File: config.mk
export PLATFORM = asap7
export DESIGN_NAME = video_out_flat
export DESIGN_NICKNAME = d
export VERILOG_FILES = /design/src/rtl/video_out_if.sv /design/src/rtl/video_out.sv /design/src/flat_wrapper.sv
export SDC_FILE = /design/constraint.sdc
export NUM_CORES = 1
export LEC_CHECK = 0
export BUFFER_PORTS_ARGS = -buffer_cell BUFx2_ASAP7_75t_R
export CORE_UTILIZATION = 30
export CORNER = TC
export CTS_CLUSTER_DIAMETER = 50
export DETAILED_ROUTE_END_ITERATION = 12
export PLACE_DENSITY_LB_ADDON = 0.1
export RECOVER_POWER = 100
export SYNTH_ARGS = -nofsm -noshare
export SYNTH_HDL_FRONTEND = slang
export SYNTH_SLANG_ARGS = --single-unit
File: constraint.sdc
# times in ps, capacitances in fF
create_clock -name p_clk -period 725 [get_ports p_clk]
set_input_delay 217.5 -clock p_clk [delete_from_list [all_inputs] [get_ports p_clk]]
set_output_delay 217.5 -clock p_clk [all_outputs]
set_load 2 [all_outputs]
File: src/rtl/video_out_if.sv
// video_out_if: Wishbone classic read-master bundle for the video_out pixel fetcher.
//   ADR_O  [31:0]  read address              (master -> slave)
//   DAT_I  [31:0]  read data                 (slave  -> master)
//   CYC_O, STB_O   cycle and strobe          (master -> slave)
//   WE_O           write enable, always 0    (master -> slave)
//   SEL_O  [3:0]   byte selects, always 4'hF (master -> slave)
//   ACK_I, ERR_I   normal / error terminate  (slave  -> master)
interface video_out_if;
    logic [31:0] ADR_O;
    logic [31:0] DAT_I;
    logic        CYC_O;
    logic        STB_O;
    logic        WE_O;
    logic [3:0]  SEL_O;
    logic        ACK_I;
    logic        ERR_I;
    modport master (output ADR_O, CYC_O, STB_O, WE_O, SEL_O, input DAT_I, ACK_I, ERR_I);
    modport slave  (input ADR_O, CYC_O, STB_O, WE_O, SEL_O, output DAT_I, ACK_I, ERR_I);
endinterface

File: src/rtl/video_out.sv
// video_out: raster timing generator fed by a Wishbone-fetched 64-byte pixel FIFO.
//   p_clk, p_resetn     clock, asynchronous active-low reset
//   pix_en              pixel-slot strobe; raster timing only advances on it
//   frame_base[31:0]    4-byte aligned byte address of the frame
//   base_valid          frame_base valid; enables fetching and video output
//   line_valid          active-pixel qualifier (registered)
//   frame_valid         active-frame qualifier (registered)
//   pixel_out[7:0]      pixel byte, 00 outside active slots and on underrun
//   irq                 sticky underrun flag
//   p_wb                Wishbone read master (video_out_if.master)
// Optional feature: define VIDEO_OUT_UNDERRUN_IRQ_EN to make irq latch the first
// underrun; otherwise irq is tied low.
module video_out #(
    parameter int H_ACTIVE = 640,
    parameter int H_BLANK  = 160,
    parameter int V_ACTIVE = 480,
    parameter int V_BLANK  = 45
) (
    input  logic        p_clk,
    input  logic        p_resetn,
    input  logic        pix_en,
    input  logic [31:0] frame_base,
    input  logic        base_valid,
    output logic        line_valid,
    output logic        frame_valid,
    output logic [7:0]  pixel_out,
    output logic        irq,
    video_out_if.master p_wb
);
    localparam int H_TOTAL = H_ACTIVE + H_BLANK;
    localparam int V_TOTAL = V_ACTIVE + V_BLANK;
    localparam int HW = $clog2(H_TOTAL);
    localparam int VW = $clog2(V_TOTAL);
    localparam logic [31:0] FRAME_BYTES = 32'(H_ACTIVE * V_ACTIVE);

    typedef enum logic [1:0] {IDLE, WAIT_SPACE, REQ, WAIT_ACK} state_t;

    state_t        state, state_nxt;
    logic [2:0]    beat;
    logic [31:0]   addr, fetched, word;
    logic          drop, started;
    logic [HW-1:0] h;
    logic [VW-1:0] v;
    logic [6:0]    count;
    logic [5:0]    wr_ptr, rd_ptr;
    logic [7:0]    mem [64];
    logic          term, push, flush, active, pop, h_last;

    assign term   = state == WAIT_ACK && (p_wb.ACK_I || p_wb.ERR_I);
    assign h_last = h == HW'(H_TOTAL - 1);
    // Last slot of the last active line: the next slot starts vertical blanking.
    assign flush  = started && pix_en && h_last && v == VW'(V_ACTIVE - 1);
    // A beat that was in flight when the FIFO was flushed belongs to the old frame.
    assign push   = term && !drop && !flush;
    assign active = v < VW'(V_ACTIVE) && h < HW'(H_ACTIVE);
    assign pop    = started && base_valid && pix_en && active && count != 7'd0;
    assign word   = p_wb.ERR_I ? 32'h0000_0000 : p_wb.DAT_I;

    assign p_wb.ADR_O = addr;
    assign p_wb.CYC_O = state == REQ || state == WAIT_ACK;
    assign p_wb.STB_O = state == WAIT_ACK;
    assign p_wb.WE_O  = 1'b0;
    assign p_wb.SEL_O = 4'hF;

    always_comb begin
        state_nxt = state;
        case (state)
            IDLE:       state_nxt = base_valid ? WAIT_SPACE : IDLE;
            WAIT_SPACE: state_nxt = !base_valid ? IDLE :
                                    (count <= 7'd32 && fetched < FRAME_BYTES) ? REQ : WAIT_SPACE;
            REQ:        state_nxt = WAIT_ACK;
            WAIT_ACK:   state_nxt = !term ? WAIT_ACK : beat == 3'd7 ? WAIT_SPACE : REQ;
            default:    state_nxt = IDLE;
        endcase
    end

    always_ff @(posedge p_clk or negedge p_resetn) begin
        if (!p_resetn) begin
            state   <= IDLE;
            beat    <= 3'd0;
            addr    <= 32'd0;
            fetched <= 32'd0;
            drop    <= 1'b0;
        end else begin
            state   <= state_nxt;
            beat    <= term ? beat + 3'd1 : beat;
            addr    <= (state == IDLE || flush) ? frame_base : push ? addr + 32'd4 : addr;
            fetched <= (state == IDLE || flush) ? 32'd0 : push ? fetched + 32'd4 : fetched;
            drop    <= state == WAIT_ACK && !term && (drop || flush);
        end
    end

    // Words land little-endian; wr_ptr stays 4-aligned so a word never straddles the wrap.
    always_ff @(posedge p_clk) begin
        if (push) begin
            mem[wr_ptr]        <= word[7:0];
            mem[wr_ptr + 6'd1] <= word[15:8];
            mem[wr_ptr + 6'd2] <= word[23:16];
            mem[wr_ptr + 6'd3] <= word[31:24];
        end
    end

    always_ff @(posedge p_clk or negedge p_resetn) begin
        if (!p_resetn) begin
            count       <= 7'd0;
            wr_ptr      <= 6'd0;
            rd_ptr      <= 6'd0;
            started     <= 1'b0;
            h           <= '0;
            v           <= '0;
            line_valid  <= 1'b0;
            frame_valid <= 1'b0;
            pixel_out   <= 8'h00;
        end else begin
            count   <= (state == IDLE || flush) ? 7'd0 : count + (push ? 7'd4 : 7'd0) - (pop ? 7'd1 : 7'd0);
            wr_ptr  <= (state == IDLE || flush) ? 6'd0 : wr_ptr + (push ? 6'd4 : 6'd0);
            rd_ptr  <= (state == IDLE || flush) ? 6'd0 : rd_ptr + (pop ? 6'd1 : 6'd0);
            // Raster stays parked at (0,0) until the first block of the frame is buffered.
            started <= state != IDLE && (started || fetched >= 32'd32);
            if (!started) begin
                h <= '0;
                v <= '0;
            end else if (pix_en) begin
                h <= h_last ? '0 : h + HW'(1);
                v <= !h_last ? v : v == VW'(V_TOTAL - 1) ? '0 : v + VW'(1);
            end
            if (!started || !base_valid) begin
                line_valid  <= 1'b0;
                frame_valid <= 1'b0;
                pixel_out   <= 8'h00;
            end else if (pix_en) begin
                frame_valid <= v < VW'(V_ACTIVE);
                line_valid  <= active;
                pixel_out   <= pop ? mem[rd_ptr] : 8'h00;
            end
        end
    end

`ifdef VIDEO_OUT_UNDERRUN_IRQ_EN
    always_ff @(posedge p_clk or negedge p_resetn) begin
        if (!p_resetn) irq <= 1'b0;
        else           irq <= irq || (started && base_valid && pix_en && active && count == 7'd0);
    end
`else
    assign irq = 1'b0;
`endif
endmodule

File: src/flat_wrapper.sv
// flat-port wrapper written by rule: the top's interface ports become plain ports
module video_out_flat 
#(
    parameter int H_ACTIVE = 640,
    parameter int H_BLANK  = 160,
    parameter int V_ACTIVE = 480,
    parameter int V_BLANK  = 45
)
  (p_clk, p_resetn, pix_en, frame_base, base_valid, line_valid, frame_valid, pixel_out, irq, p_wb_ADR_O, p_wb_CYC_O, p_wb_STB_O, p_wb_WE_O, p_wb_SEL_O, p_wb_DAT_I, p_wb_ACK_I, p_wb_ERR_I);
  video_out_if p_wb_i ();
  input  logic p_clk;
  input  logic p_resetn;
  input  logic pix_en;
  input  logic [31:0] frame_base;
  input  logic base_valid;
  output logic line_valid;
  output logic frame_valid;
  output logic [7:0] pixel_out;
  output logic irq;
  output wire logic [$bits(p_wb_i.ADR_O)-1:0] p_wb_ADR_O;
  output wire logic [$bits(p_wb_i.CYC_O)-1:0] p_wb_CYC_O;
  output wire logic [$bits(p_wb_i.STB_O)-1:0] p_wb_STB_O;
  output wire logic [$bits(p_wb_i.WE_O)-1:0] p_wb_WE_O;
  output wire logic [$bits(p_wb_i.SEL_O)-1:0] p_wb_SEL_O;
  input wire logic [$bits(p_wb_i.DAT_I)-1:0] p_wb_DAT_I;
  input wire logic [$bits(p_wb_i.ACK_I)-1:0] p_wb_ACK_I;
  input wire logic [$bits(p_wb_i.ERR_I)-1:0] p_wb_ERR_I;
  assign p_wb_ADR_O = p_wb_i.ADR_O;
  assign p_wb_CYC_O = p_wb_i.CYC_O;
  assign p_wb_STB_O = p_wb_i.STB_O;
  assign p_wb_WE_O = p_wb_i.WE_O;
  assign p_wb_SEL_O = p_wb_i.SEL_O;
  assign p_wb_i.DAT_I = p_wb_DAT_I;
  assign p_wb_i.ACK_I = p_wb_ACK_I;
  assign p_wb_i.ERR_I = p_wb_ERR_I;
  video_out #(.H_ACTIVE(H_ACTIVE), .H_BLANK(H_BLANK), .V_ACTIVE(V_ACTIVE), .V_BLANK(V_BLANK)) u_core (.p_clk(p_clk), .p_resetn(p_resetn), .pix_en(pix_en), .frame_base(frame_base), .base_valid(base_valid), .line_valid(line_valid), .frame_valid(frame_valid), .pixel_out(pixel_out), .irq(irq), .p_wb(p_wb_i));
endmodule
=== Word-level counts from Yosys, hierarchy flattened ===
Memory sizes are Yosys's and may differ from the RTL's.
Index checks and enable logic that the tools add are counted.

* Register bits after elaboration: 120
* Memory bits (writable): 512
* Input bits: 70
* Output and inout port bits: 50
* Memories: 1

{| class="wikitable"
|+ Memory list
! name !! words !! bits a word !! rd ports !! clocked after Yosys merged registers in !! write ports !! line !! text
|-
| u_core.mem || 64 || 8 || 1 || 0 || 4 || video_out.sv:46 || <nowiki>logic [7:0] mem [64];</nowiki>
|}

* Add/subtract/negate cells: 12
* Magnitude comparators: 5
* Equal/unequal tests: 9
* Multiplexer cells: 34
* Reductions and logical operators: 32

{| class="wikitable"
|+ Operators by type and width
! kind !! number
|-
| $mux 32 || 5
|-
| $mux 10 || 7
|-
| $add 32x3->32 const B || 2
|-
| $ge 32x6->1 const B || 1
|-
| $lt 32x19->1 const B || 1
|-
| $mux 8 || 3
|-
| $add 10x1->10 const B || 2
|-
| $eq 10x10->1 const B || 2
|-
| $logic_and 1x1->1 || 15
|-
| $add 6x2->6 const B || 2
|-
| $add 6x6->6 || 2
|-
| $mux 6 || 2
|-
| $eq 10x9->1 const B || 1
|-
| $lt 10x10->1 const B || 1
|-
| $lt 10x9->1 const B || 1
|-
| $mux 1 || 9
|-
| $mux 2 || 4
|-
| $pmux 2 s4 || 1
|-
| $add 7x7->7 || 1
|-
| $le 7x6->1 const B || 1
|-
| $mux 7 || 1
|-
| $reduce_bool 7->1 || 1
|-
| $sub 7x7->7 || 1
|-
| $add 6x1->6 const B || 1
|-
| other kinds (11) || 25
|}

=== Longest topological paths before layout ===
Gate-level depths: netlist of run 1.

* Depth in word-level cells: 9
* Gate-level depth with buffers: 14
* Gate-level depth less buffers: 11

=== Worst setup path after synthesis of run 1 ===
No wires, ideal clock.

* Path kind: input port to flip-flop
* From: input pix_en
* To: register u_core.count[6]
* Library setup time: 18.8 ps
* Arrival time: 587.6 ps
* Required time: 706.2 ps
* Slack: 118.6 ps
* Cell stages on the path: 13
* Path buffers: 2
* Cell sequence: INVx2 > OR5x1 > OR5x2 > BUFx6f > BUFx6f > AO21x1 > AO32x1 > FAx1 > INVx1 > AND4x1 > AO21x1 > XNOR2x2 > AND2x2

* Word-level cells in the longest chain between the ends: 9
* Elaborated cells between the ends (all ways): 14
* Those cells by class: add/sub: 2; mux: 3; reduce/logical: 9

{| class="wikitable"
|+ RTL lines
! element !! line !! text
|-
| start: declaration || flat_wrapper.sv:13 || <nowiki>input logic pix_en;</nowiki>
|-
| $logic_and 1x1->1 (3 in a row) || video_out.sv:52 || <nowiki>assign flush = started && pix_en && h_last && v == VW'(V_ACTIVE - 1);</nowiki>
|-
| $logic_not 1->1 || video_out.sv:54 || <nowiki>assign push = term && !drop && !flush;</nowiki>
|-
| $logic_and 1x1->1 || video_out.sv:54 ||
|-
| $mux 3 || video_out.sv:115 || <nowiki>count <= (state == IDLE || flush) ? 7'd0 : count + (push ? 7'd4 : 7'd0) - (pop ? 7'd1 : 7'd0);</nowiki>
|-
| $add 7x7->7 || video_out.sv:115 ||
|-
| $sub 7x7->7 || video_out.sv:115 ||
|-
| $mux 7 * || video_out.sv:115 ||
|-
| end signal: assignment || video_out.sv:115 ||
|-
| end: declaration || video_out.sv:44 || <nowiki>logic [6:0] count;</nowiki>
|}

Every way passes the cells marked *; elsewhere a longest branch is shown, timed or not.
A chain may end at the register's enable or synchronous reset.

=== Worst setup path after layout of run 1 ===
* From: register u_core.rd_ptr[0]
* To: register u_core.pixel_out[3]

* Word-level cells in the longest chain between the ends: 4

{| class="wikitable"
|+ RTL lines
! element !! line !! text
|-
| start: declaration || video_out.sv:45 || <nowiki>logic [5:0] wr_ptr, rd_ptr;</nowiki>
|-
| start signal: assignment || video_out.sv:117 || <nowiki>rd_ptr <= (state == IDLE || flush) ? 6'd0 : rd_ptr + (pop ? 6'd1 : 6'd0);</nowiki>
|-
| $mem_v2 64x8 || -- ||
|-
| $mux 8 || video_out.sv:134 || <nowiki>pixel_out <= pop ? mem[rd_ptr] : 8'h00;</nowiki>
|-
| $mux 8 || video_out.sv:131 || <nowiki>end else if (pix_en) begin</nowiki>
|-
| $mux 8 || video_out.sv:127 || <nowiki>if (!started || !base_valid) begin</nowiki>
|-
| end signal: assignment || video_out.sv:134 ||
|-
| end: declaration || video_out.sv:26 || <nowiki>output logic [7:0] pixel_out,</nowiki>
|}

No other way between the ends. The select of a mux whose other input is x is not followed.

==> results.sh, run 1 <==
export IMPL_use_m2_pct=20.98
export IMPL_post_cts_resize_count=0
export IMPL_grt_overflow=0
export IMPL_clock_path_buffers=3
export IMPL_viasPerCell=7.729
export IMPL_dp_cells=3733
export IMPL_grt_setup_unrepaired="no"
export IMPL_pwr_share_comb_pct=37.9
export IMPL_slew_headroom_pct=-17.19
export IMPL_drc=0
export IMPL_tightest_slew_ps=375.0
export IMPL_synth_seq_area_share_pct=43.75
export IMPL_power_leakage_nw=374.2
export IMPL_setup_tns_ps=0
export IMPL_drv_slew=240
export IMPL_postCtsHoldBufs=0
export IMPL_grtUsagem3_pct=17.10
export IMPL_syn_avg_cell_area_sq_um=0.1311
export IMPL_cts_htree_levels=2
export IMPL_final_nets=3492
export IMPL_cp_start_kind="flop"
export IMPL_violations="slew limit"
export IMPL_powerDensity_nw_per_um2=10090
export IMPL_wire_per_inst_um=3.059
export IMPL_grt_pass1_wl_um=16650
export IMPL_cp_data_required_time_ps=815
export IMPL_diodes=0
export IMPL_netlist_instances=3370
export IMPL_p_seq_share_pct=43.5
export IMPL_hold_ws_ps=58.42
export IMPL_setup_viol=0
export IMPL_use_m4_pct=1.588
export IMPL_cap_violations=0
export IMPL_clock_latency_ps=104
export IMPL_hpwl_um=6831
export IMPL_clock_fmax_mhz=1682
export IMPL_critical_path_class="flop to flop"
export IMPL_final_area_sq_um=461.0
export IMPL_finalPower_mw=4.653
export IMPL_grt_pass1_vias=26040
export IMPL_p_switching_mw=1.588
export IMPL_track_usage_pct=8.404
export IMPL_cts_tree="built"
export IMPL_final_hold_viol_count=0
export IMPL_worstPathArrival_ps=684
export IMPL_status="finished, violations left"
export IMPL_cts_root_buf="BUFx8"
export IMPL_p_int_mw=3.065
export IMPL_place_area_sq_um=445.3
export IMPL_top_level_ports=120
export IMPL_fin_worst_skew_ps=11.42
export IMPL_numCtsBuffers=39
export IMPL_ir_drop_mv=4.344
export IMPL_finalCritPeriodShare_pct=82.02
export IMPL_cts_sinks=628
export IMPL_drive_gt1_share_pct=19.93
export IMPL_rows=141
export IMPL_p_clk_share_pct=18.7
export IMPL_first_pass_iters=4
export IMPL_drt_iter0_markers=694
export IMPL_hold_path_class="flop to flop"
export IMPL_io_buffers=113
export IMPL_grt_max_degree=158
export IMPL_worstSetupEndpointType="flop"
export IMPL_synthArstFlopShare_pct=18.47
export IMPL_busiest_layer="M2"
export IMPL_swShare_pct=34.13
export IMPL_synthFlopType="DFFHQNx1"
export IMPL_min_period_ps=594.6
export IMPL_ys_seq_elements=628
export IMPL_clkTransAtPathRegs_ps=16
export IMPL_die_w_um=40.37
export IMPL_postCtsSetupBuffers=0
export IMPL_syn_area_sq_um=441.7
export IMPL_yosys_warnings=1
export IMPL_areaGrowthSynthToFinish_pct=4.370
export IMPL_gp_congestion=0.5290
export IMPL_synthDistinctLibCells=48
export IMPL_cp_max_fo=96
export IMPL_final_instance_count_excl_fill=3805
export IMPL_num_vias=29410
export IMPL_ant_nets=0
export IMPL_start_util_pct=30.26
export IMPL_die_height_um=40.37
export IMPL_die_area_sq_um=1630
export IMPL_route_final_wire_length_um=11640
export IMPL_coreArea_sq_um=1460
-- cell families after synthesis --
kind of cell / share of synthesized area, %
xor+xnor: 1.386
buf+inv: 8.760
flops: 43.75
simple gates: 26.19
other cells: 0.01980
fa+ha+maj: 0.04621
compound gates: 19.85
-- power by group through the flow --
stage          Clock [mW]  Combinational [mW]  Sequential, mW
3_3_place_gp            0                1.76            2.07
5_1_grt             0.914                1.86            2.05
3_5_place_dp            0                1.76            2.06
6_report            0.868                1.76            2.02
2_1_floorplan           0                1.60            2.01
4_1_cts             0.883                1.77            2.03
-- worst paths after layout --
| check | start | endpoint | slack, ps | depth (start not counted) |
|---|---|---|---|---|
| worst max register to register | u_core.rd_ptr[0] | u_core.pixel_out[3] | 130 | 8 |
| min in group asynchronous | p_resetn | u_core.h[2] | 165 | 1 |
| worst min register to register | u_core.line_valid | u_core.line_valid | 58 | 1 |
| worst max-delay path | u_core.rd_ptr[0] | u_core.pixel_out[3] | 130 | 8 |
| worst min-delay path | u_core.line_valid | u_core.line_valid | 58 | 1 |
| max in group asynchronous | p_resetn | u_core.pixel_out[0] | 302 | 2 |
-- cells in the mapped netlist (35+ instances only) --
library cell | n | area share, %
AND2x2 | 88 | 1.7
AND3x1 | 75 | 1.5
AND4x1 | 35 | 0.81
AO21x1 | 495 | 9.8
AO21x2 | 63 | 1.5
BUFx2 | 167 | 2.8
BUFx3 | 49 | 0.97
BUFx6f | 59 | 1.9
DFFASRHQNx1 | 116 | 10
DFFHQNx1 | 512 | 34
INVx1 | 270 | 2.7
NAND2x1 | 342 | 6.8
NOR2x1 | 523 | 10
OA211x2 | 184 | 4.9
OR3x1 | 59 | 1.2
OR4x1 | 72 | 1.7
-- through the flow --
| stage | utilization [%] | worst slack (ps) |
|---|---|---|
| finish | 31.59 | 130.4 |
| detailed placement | 30.51 | 105.0 |
| global placement | 30.51 | 105.6 |
| global route | 31.59 | 106.7 |
| floorplan | - | 118.6 |
| CTS | 31.70 | 216.4 |
-- cell type report --
cell class                 instances  area (sq um)
clock buffer                      58         15.79
clock inverter                    14         1.516
fill                            6960         998.6
inverter                         272         12.04
multi-input combinational       2186         209.6
sequential                       628         193.3
tap                              353         10.29
tie                              122         5.336
timing repair buffer             172         13.22
-- layout by cell type (no fill, tap or decap), types with 5 or more instances in the layout --
master / netlist / routed
INVx3: 1 / 7
AND3x1: 75 / 75
BUFx2: 167 / 156
OA21x2: 14 / 14
BUFx3: 49 / 12
BUFx8: 0 / 5
AO33x2: 29 / 29
AO21x1: 495 / 495
AO21x2: 63 / 63
DFFHQNx1: 512 / 512
AND2x2: 88 / 89
NAND2x1: 342 / 343
BUFx16f: 0 / 35
OR5x1: 31 / 31
BUFx6f: 59 / 7
OR4x1: 72 / 72
DFFASRHQNx1: 116 / 116
NOR2x1: 523 / 523
OAI21x1: 14 / 14
XOR2x2: 12 / 12
BUFx10: 0 / 5
AO32x1: 28 / 28
AND4x1: 35 / 35
TIEHIx1: 1 / 120
BUFx4f: 1 / 6
INVx1: 270 / 271
OA211x2: 184 / 184
XNOR2x2: 24 / 24
AND5x1: 22 / 22
OR2x2: 16 / 16
AOI21x1: 29 / 29
OR3x1: 59 / 59
-- state kept, by name (all words and copies together), names as in the netlist --
name	count
u_core.frame_valid	1
u_core.pixel_out	8
u_core.h	10
u_core.mem	512
u_core.wr_ptr	4
u_core.beat	3
u_core.fetched	30
u_core.count	7
u_core.state	2
u_core.line_valid	1
u_core.rd_ptr	6
u_core.drop	1
u_core.p_wb.ADR_O	32
u_core.started	1
u_core.v	10
-- worst max-delay path, cell delays in order (launching register included) --
cell         delay (ps)
DFFASRHQNx1          94
BUFx6f               70
BUFx2               178
AND2x2               58
AOI21x1              11
AO32x1               32
OR3x1                29
OA211x2              32
OR4x1                36
-- routing by layer --
metal | wire, um | vias up
M1 | - | 11300
M2 | 5245 | 17090
M3 | 5620 | 909
M4 | 597 | 107
M5 | 178 | 0
M6 | 0 | 0
M7 | 0 | -
Note: power is estimated with default switching activity, not from simulation.
==> run 2, diff against run 1 <==
==> constraint.sdc (replaced) <==
# times in ps, capacitances in fF
create_clock -name p_clk -period 610 [get_ports p_clk]
set_input_delay 183 -clock p_clk [delete_from_list [all_inputs] [get_ports p_clk]]
set_output_delay 183 -clock p_clk [all_outputs]
set_load 2 [all_outputs]
==> run 2 against run 1 <==
Non-clock buffer count is 16 higher. Critical endpoint is now u_core.wr_ptr[5]. Utilization up 0.12 points. Routed wire length grew 0.12%. The flow still finishes with violations (slew limit). Largest power group unchanged.
==> results.sh, run 2 (synthesized netlist as in run 1, its figures left out) <==
export IMPL_cts_htree_levels=2
export IMPL_final_hold_viol_count=0
export IMPL_cts_sinks=628
export IMPL_wl_m2_um=5416
export IMPL_diodes=0
export IMPL_crit_top_cell="BUFx2"
export IMPL_numCtsBuffers=38
export IMPL_grt_max_degree=77
export IMPL_io_buffers=113
export IMPL_hold_path_class="flop to flop"
export IMPL_rows=141
export IMPL_worstPathArrival_ps=615
export IMPL_worstSetupEndpointType="flop"
export IMPL_top_register="u_core.mem"
export IMPL_fill_cells=6949
export IMPL_pwr_share_comb_pct=38.3
export IMPL_largest_reg_flops=512
export IMPL_gp_congestion=0.5355
export IMPL_ir_drop_mv=2.837
export IMPL_drt_iter0_markers=666
export IMPL_setup_viol=0
export IMPL_p_int_mw=3.616
export IMPL_grt_pass1_vias=26230
export IMPL_postCtsSetupBuffers=0
export IMPL_coreArea_sq_um=1460
export IMPL_die_area_sq_um=1630
export IMPL_path_cells="BUFx2 -> INVx1 -> OR5x1 -> OR5x2 -> BUFx2 -> AND4x1 -> BUFx2 -> OR3x1 -> NAND2x1"
export IMPL_final_nets=3507
export IMPL_post_cts_resize_count=0
export IMPL_critPathMaxStageDelay_ps=71
export IMPL_cp_max_fo=40
export IMPL_p_seq_share_pct=43.8
export IMPL_status="finished, violations left"
export IMPL_die_height_um=40.37
export IMPL_ant_nets=0
export IMPL_hold_ws_ps=58.95
export IMPL_die_w_um=40.37
export IMPL_tightest_slew_ps=329.0
export IMPL_cts_tree="built"
export IMPL_swShare_pct=34.09
export IMPL_first_pass_iters=4
export IMPL_track_usage_pct=8.406
export IMPL_top_layer="M5"
export IMPL_p_switching_mw=1.871
export IMPL_cp_start_kind="input pin"
export IMPL_cap_violations=0
export IMPL_power_leakage_nw=379.7
export IMPL_top_level_ports=120
export IMPL_min_period_ps=540.0
export IMPL_wire_per_inst_um=3.053
export IMPL_clock_latency_ps=101
export IMPL_clock_path_buffers=3
export IMPL_final_common_cell="NOR2x1"
export IMPL_slew_headroom_pct=-2.821
export IMPL_start_util_pct=30.26
export IMPL_routed_wl_m3_um=5532
export IMPL_cp_data_required_time_ps=685
export IMPL_num_vias=29560
export IMPL_fin_worst_skew_ps=10.50
export IMPL_final_area_sq_um=462.9
export IMPL_setup_tns_ps=0
export IMPL_place_area_sq_um=447.9
export IMPL_clock_fmax_mhz=1852
export IMPL_hpwl_um=7044
export IMPL_grt_pass1_wl_um=16660
export IMPL_cts_root_buf="BUFx8"
export IMPL_powerDensity_nw_per_um2=11850
export IMPL_critical_path_class="input pin to flop"
export IMPL_p_clk_share_pct=17.9
export IMPL_grt_overflow=0
export IMPL_grt_setup_unrepaired="no"
export IMPL_areaGrowthSynthToFinish_pct=4.782
export IMPL_finalCritPeriodShare_pct=88.53
export IMPL_viasPerCell=7.745
export IMPL_violations="slew limit"
export IMPL_route_final_wire_length_um=11660
export IMPL_final_cell_mix="NOR2x1 (523), DFFHQNx1 (512), AO21x1 (495), NAND2x1 (342), INVx1 (271)"
export IMPL_drv_slew=17
export IMPL_slowest_stage="BUFx2"
export IMPL_dr_wl_m4_um=536
export IMPL_postCtsHoldBufs=0
export IMPL_drc=0
export IMPL_drive_gt1_share_pct=20.24
export IMPL_clkTransAtPathRegs_ps=16
run 2: cell types whose count changed in the layout (fill, tap and decap cells not counted), sizes merged:
cell	delta
BUF	+21
INV	-9
run 2: metal layers:
layer / global-route usage, % / up-vias
M7: 0 / -
M1: - / 11330
M5: 1.154 / 0
M6: 0 / 0
M4: 1.368 / 110
M2: 21.43 / 17200
M3: 16.94 / 924
run 2: area by class of cell:
type	instances	area, sq um	share of cell area [%]
Multi-Input combinational cell	2186	209.6	45.29
Sequential cell	628	193.3	41.76
Timing Repair Buffer	188	16.20	3.500
Clock buffer	63	15.41	3.329
Inverter	272	12.04	2.602
Tap cell	353	10.29	2.224
Tie cell	122	5.336	1.153
Clock inverter	5	0.6853	0.1480
run 2: per-stage QoR:
step | worst slack, ps | cells | util (%) | power (mW)
after floorplan | 38.10 | 3490 | - | 4.295
after global placement | 38.21 | 3749 | 30.68 | 4.557
after detailed placement | 40.92 | 3749 | 30.68 | 4.550
after CTS | 148.2 | 3817 | 31.79 | 5.524
after global routing | 69.88 | 3817 | 31.71 | 5.687
final | 69.97 | 3817 | 31.71 | 5.487
run 2: final timing paths:
check / cells after the start / start / slack, ps / to
worst max register to register: 8 / u_core.rd_ptr[0] / 93 / u_core.pixel_out[3]
max in group asynchronous: 2 / p_resetn / 292 / u_core.p_wb.ADR_O[21]
min in group asynchronous: 1 / p_resetn / 127 / u_core.h[4]
worst min register to register: 1 / u_core.line_valid / 59 / u_core.line_valid
worst max-delay path: 9 / pix_en / 70 / u_core.wr_ptr[5]
worst min-delay path: 1 / u_core.line_valid / 59 / u_core.line_valid
run 2: critical path, delay by kind of cell:
kind | cells | cell delay (ps)
simple gates | 5 | 215
buf+inv | 4 | 188
run 2: power by group through the flow:
stage / Combinational, mW / Sequential (mW) / Clock, mW
6_report: 2.10 / 2.40 / 0.984
2_1_floorplan: 1.90 / 2.39 / 0
3_3_place_gp: 2.11 / 2.45 / 0
3_5_place_dp: 2.11 / 2.44 / 0
4_1_cts: 2.12 / 2.41 / 1.00
5_1_grt: 2.22 / 2.43 / 1.04
==> run 3, diff against run 2 <==
--- a/config.mk
+++ b/config.mk
@@ -8,6 +8,7 @@
 export BUFFER_PORTS_ARGS = -buffer_cell BUFx2_ASAP7_75t_R
 export CORE_UTILIZATION = 30
 export CORNER = TC
+export CTS_BUF_LIST = BUFx2_ASAP7_75t_R
 export CTS_CLUSTER_DIAMETER = 50
 export DETAILED_ROUTE_END_ITERATION = 12
 export PLACE_DENSITY_LB_ADDON = 0.1
==> run 3 against run 2 <==
The flow still finishes with violations (slew limit). Non-clock buffer count unchanged. Via count up 1.8%. Routed wire length up 1.1%. Utilization down 0.17 points. Critical endpoint is now u_core.mem[3][4]. Highest routed layer unchanged.
==> results.sh, run 3 (synthesized netlist as in run 1, its figures left out) <==
export IMPL_top_register="u_core.mem"
export IMPL_top_level_ports=120
export IMPL_ir_drop_mv=2.534
export IMPL_setup_slack_ps=66.25
export IMPL_violations="slew limit"
export IMPL_hold_path_cell_count=1
export IMPL_hpwl_um=7044
export IMPL_gp_congestion=0.5355
export IMPL_cts_htree_levels=3
export IMPL_route_final_wire_length_um=11780
export IMPL_busiest_layer="M2"
export IMPL_min_period_ps=543.7
export IMPL_final_hold_viol_count=0
export IMPL_largest_reg_flops=512
export IMPL_post_place_ws_ps=40.92
export IMPL_diodes=0
export IMPL_cts_root_buf="BUFx2"
export IMPL_track_usage_pct=8.542
export IMPL_tightest_slew_ps=343.1
export IMPL_fin_worst_skew_ps=13.21
export IMPL_finalCritPeriodShare_pct=89.14
export IMPL_drc=0
export IMPL_critical_path_class="flop to flop"
export IMPL_grt_pass1_vias=26900
export IMPL_status="finished, violations left"
export IMPL_powerDensity_nw_per_um2=11420
export IMPL_drive_gt1_share_pct=23.26
export IMPL_power_leakage_nw=366.1
export IMPL_coreArea_sq_um=1460
export IMPL_first_pass_iters=4
export IMPL_setup_viol=0
export IMPL_cp_data_required_time_ps=733
export IMPL_start_util_pct=30.26
export IMPL_drt_iter0_markers=714
export IMPL_use_m2_pct=21.39
export IMPL_die_height_um=40.37
export IMPL_dp_cells=3749
export IMPL_slew_headroom_pct=-7.204
export IMPL_die_area_sq_um=1630
export IMPL_setup_tns_ps=0
export IMPL_areaGrowthSynthToFinish_pct=4.221
export IMPL_finalPower_mw=5.259
export IMPL_cap_violations=0
export IMPL_grt_setup_unrepaired="no"
export IMPL_postCtsSetupBuffers=0
export IMPL_cts_tree="built"
export IMPL_drv_slew=29
export IMPL_final_common_cell="NOR2x1"
export IMPL_grt_overflow=0
export IMPL_clock_latency_ps=136
export IMPL_hold_path_class="flop to flop"
export IMPL_worstSetupEndpointType="flop"
export IMPL_wire_per_inst_um=2.981
export IMPL_grt_max_degree=77
export IMPL_ant_nets=0
export IMPL_final_cell_mix="NOR2x1 (523), DFFHQNx1 (512), AO21x1 (495), NAND2x1 (342), BUFx2 (332)"
export IMPL_worstPathArrival_ps=667
export IMPL_use_m4_pct=1.950
export IMPL_final_instance_count_excl_fill=3952
export IMPL_post_cts_resize_count=0
export IMPL_clkTransAtPathRegs_ps=22
export IMPL_cp_max_fo=40
export IMPL_cts_sinks=628
export IMPL_postCtsHoldBufs=0
export IMPL_final_nets=3586
export IMPL_clock_fmax_mhz=1839
export IMPL_viasPerCell=7.613
export IMPL_clock_path_buffers=3
export IMPL_cp_start_kind="flop"
export IMPL_rows=141
export IMPL_grt_pass1_wl_um=16870
export IMPL_num_vias=30090
export IMPL_io_buffers=113
export IMPL_die_w_um=40.37
export IMPL_ff2ff_path_depth=7
export IMPL_numCtsBuffers=117
export IMPL_grtUsagem3_pct=16.83
## run 3: changes by cell type in the layout (fill, tap and decap cells not counted), sizes merged
cell,change
INV,+21
BUF,+115
CKINVDC,-1
## run 3: cell type report
| type | instances | area (sq um) |
|---|---|---|
| Fill cell | 7108 | 999.2 |
| Multi-Input combinational cell | 2186 | 209.6 |
| Sequential cell | 628 | 193.3 |
| Timing Repair Buffer | 188 | 15.31 |
| Clock buffer | 178 | 12.98 |
| Inverter | 272 | 12.06 |
| Tap cell | 353 | 10.29 |
| Tie cell | 122 | 5.336 |
| Clock inverter | 25 | 1.516 |
## run 3: report_power, final
group          switching [mW]  internal [mW]  total [mW]
registers               0.384           2.01        2.39
logic                    1.03           1.07        2.10
clock network           0.475          0.297       0.771
## run 3: through the flow
step / util [%] / hold slack, ps / area [sq um]
2_1_floorplan: - / 55.49 / 447.0
3_3_place_gp: 30.68 / 61.66 / 447.9
3_5_place_dp: 30.68 / 60.15 / 447.9
4_1_cts: 31.68 / 43.78 / 462.3
5_1_grt: 31.54 / 32.88 / 460.4
6_report: 31.54 / 58.62 / 460.4
## run 3: worst paths after layout
path                                        start                    end  slack [ps]
max in group asynchronous                p_resetn  u_core.p_wb.ADR_O[25]         329
worst max register to register        u_core.h[5]       u_core.mem[3][4]          66
worst max-delay path                  u_core.h[5]       u_core.mem[3][4]          66
worst min register to register  u_core.line_valid      u_core.line_valid          59
worst min-delay path            u_core.line_valid      u_core.line_valid          59
min in group asynchronous                p_resetn            u_core.h[4]          90
## run 3: worst max-delay path: stages (launching register included)
cell and delay [ps]:
DFFASRHQNx1 86, NAND2x1 15, OR4x1 54, OR5x2 58
BUFx2 65, AND5x1 60, BUFx2 64, AO21x2 61
## run 3: metal layers
layer / routed length [um] / vias up / share of wire [%]
M1: - / 11540 / -
M2: 5415 / 17320 / 46
M3: 5489 / 1011 / 47
M4: 606 / 220 / 5.1
M5: 270 / 0 / 2.3
M6: 0 / 0 / 0
M7: 0 / - / 0
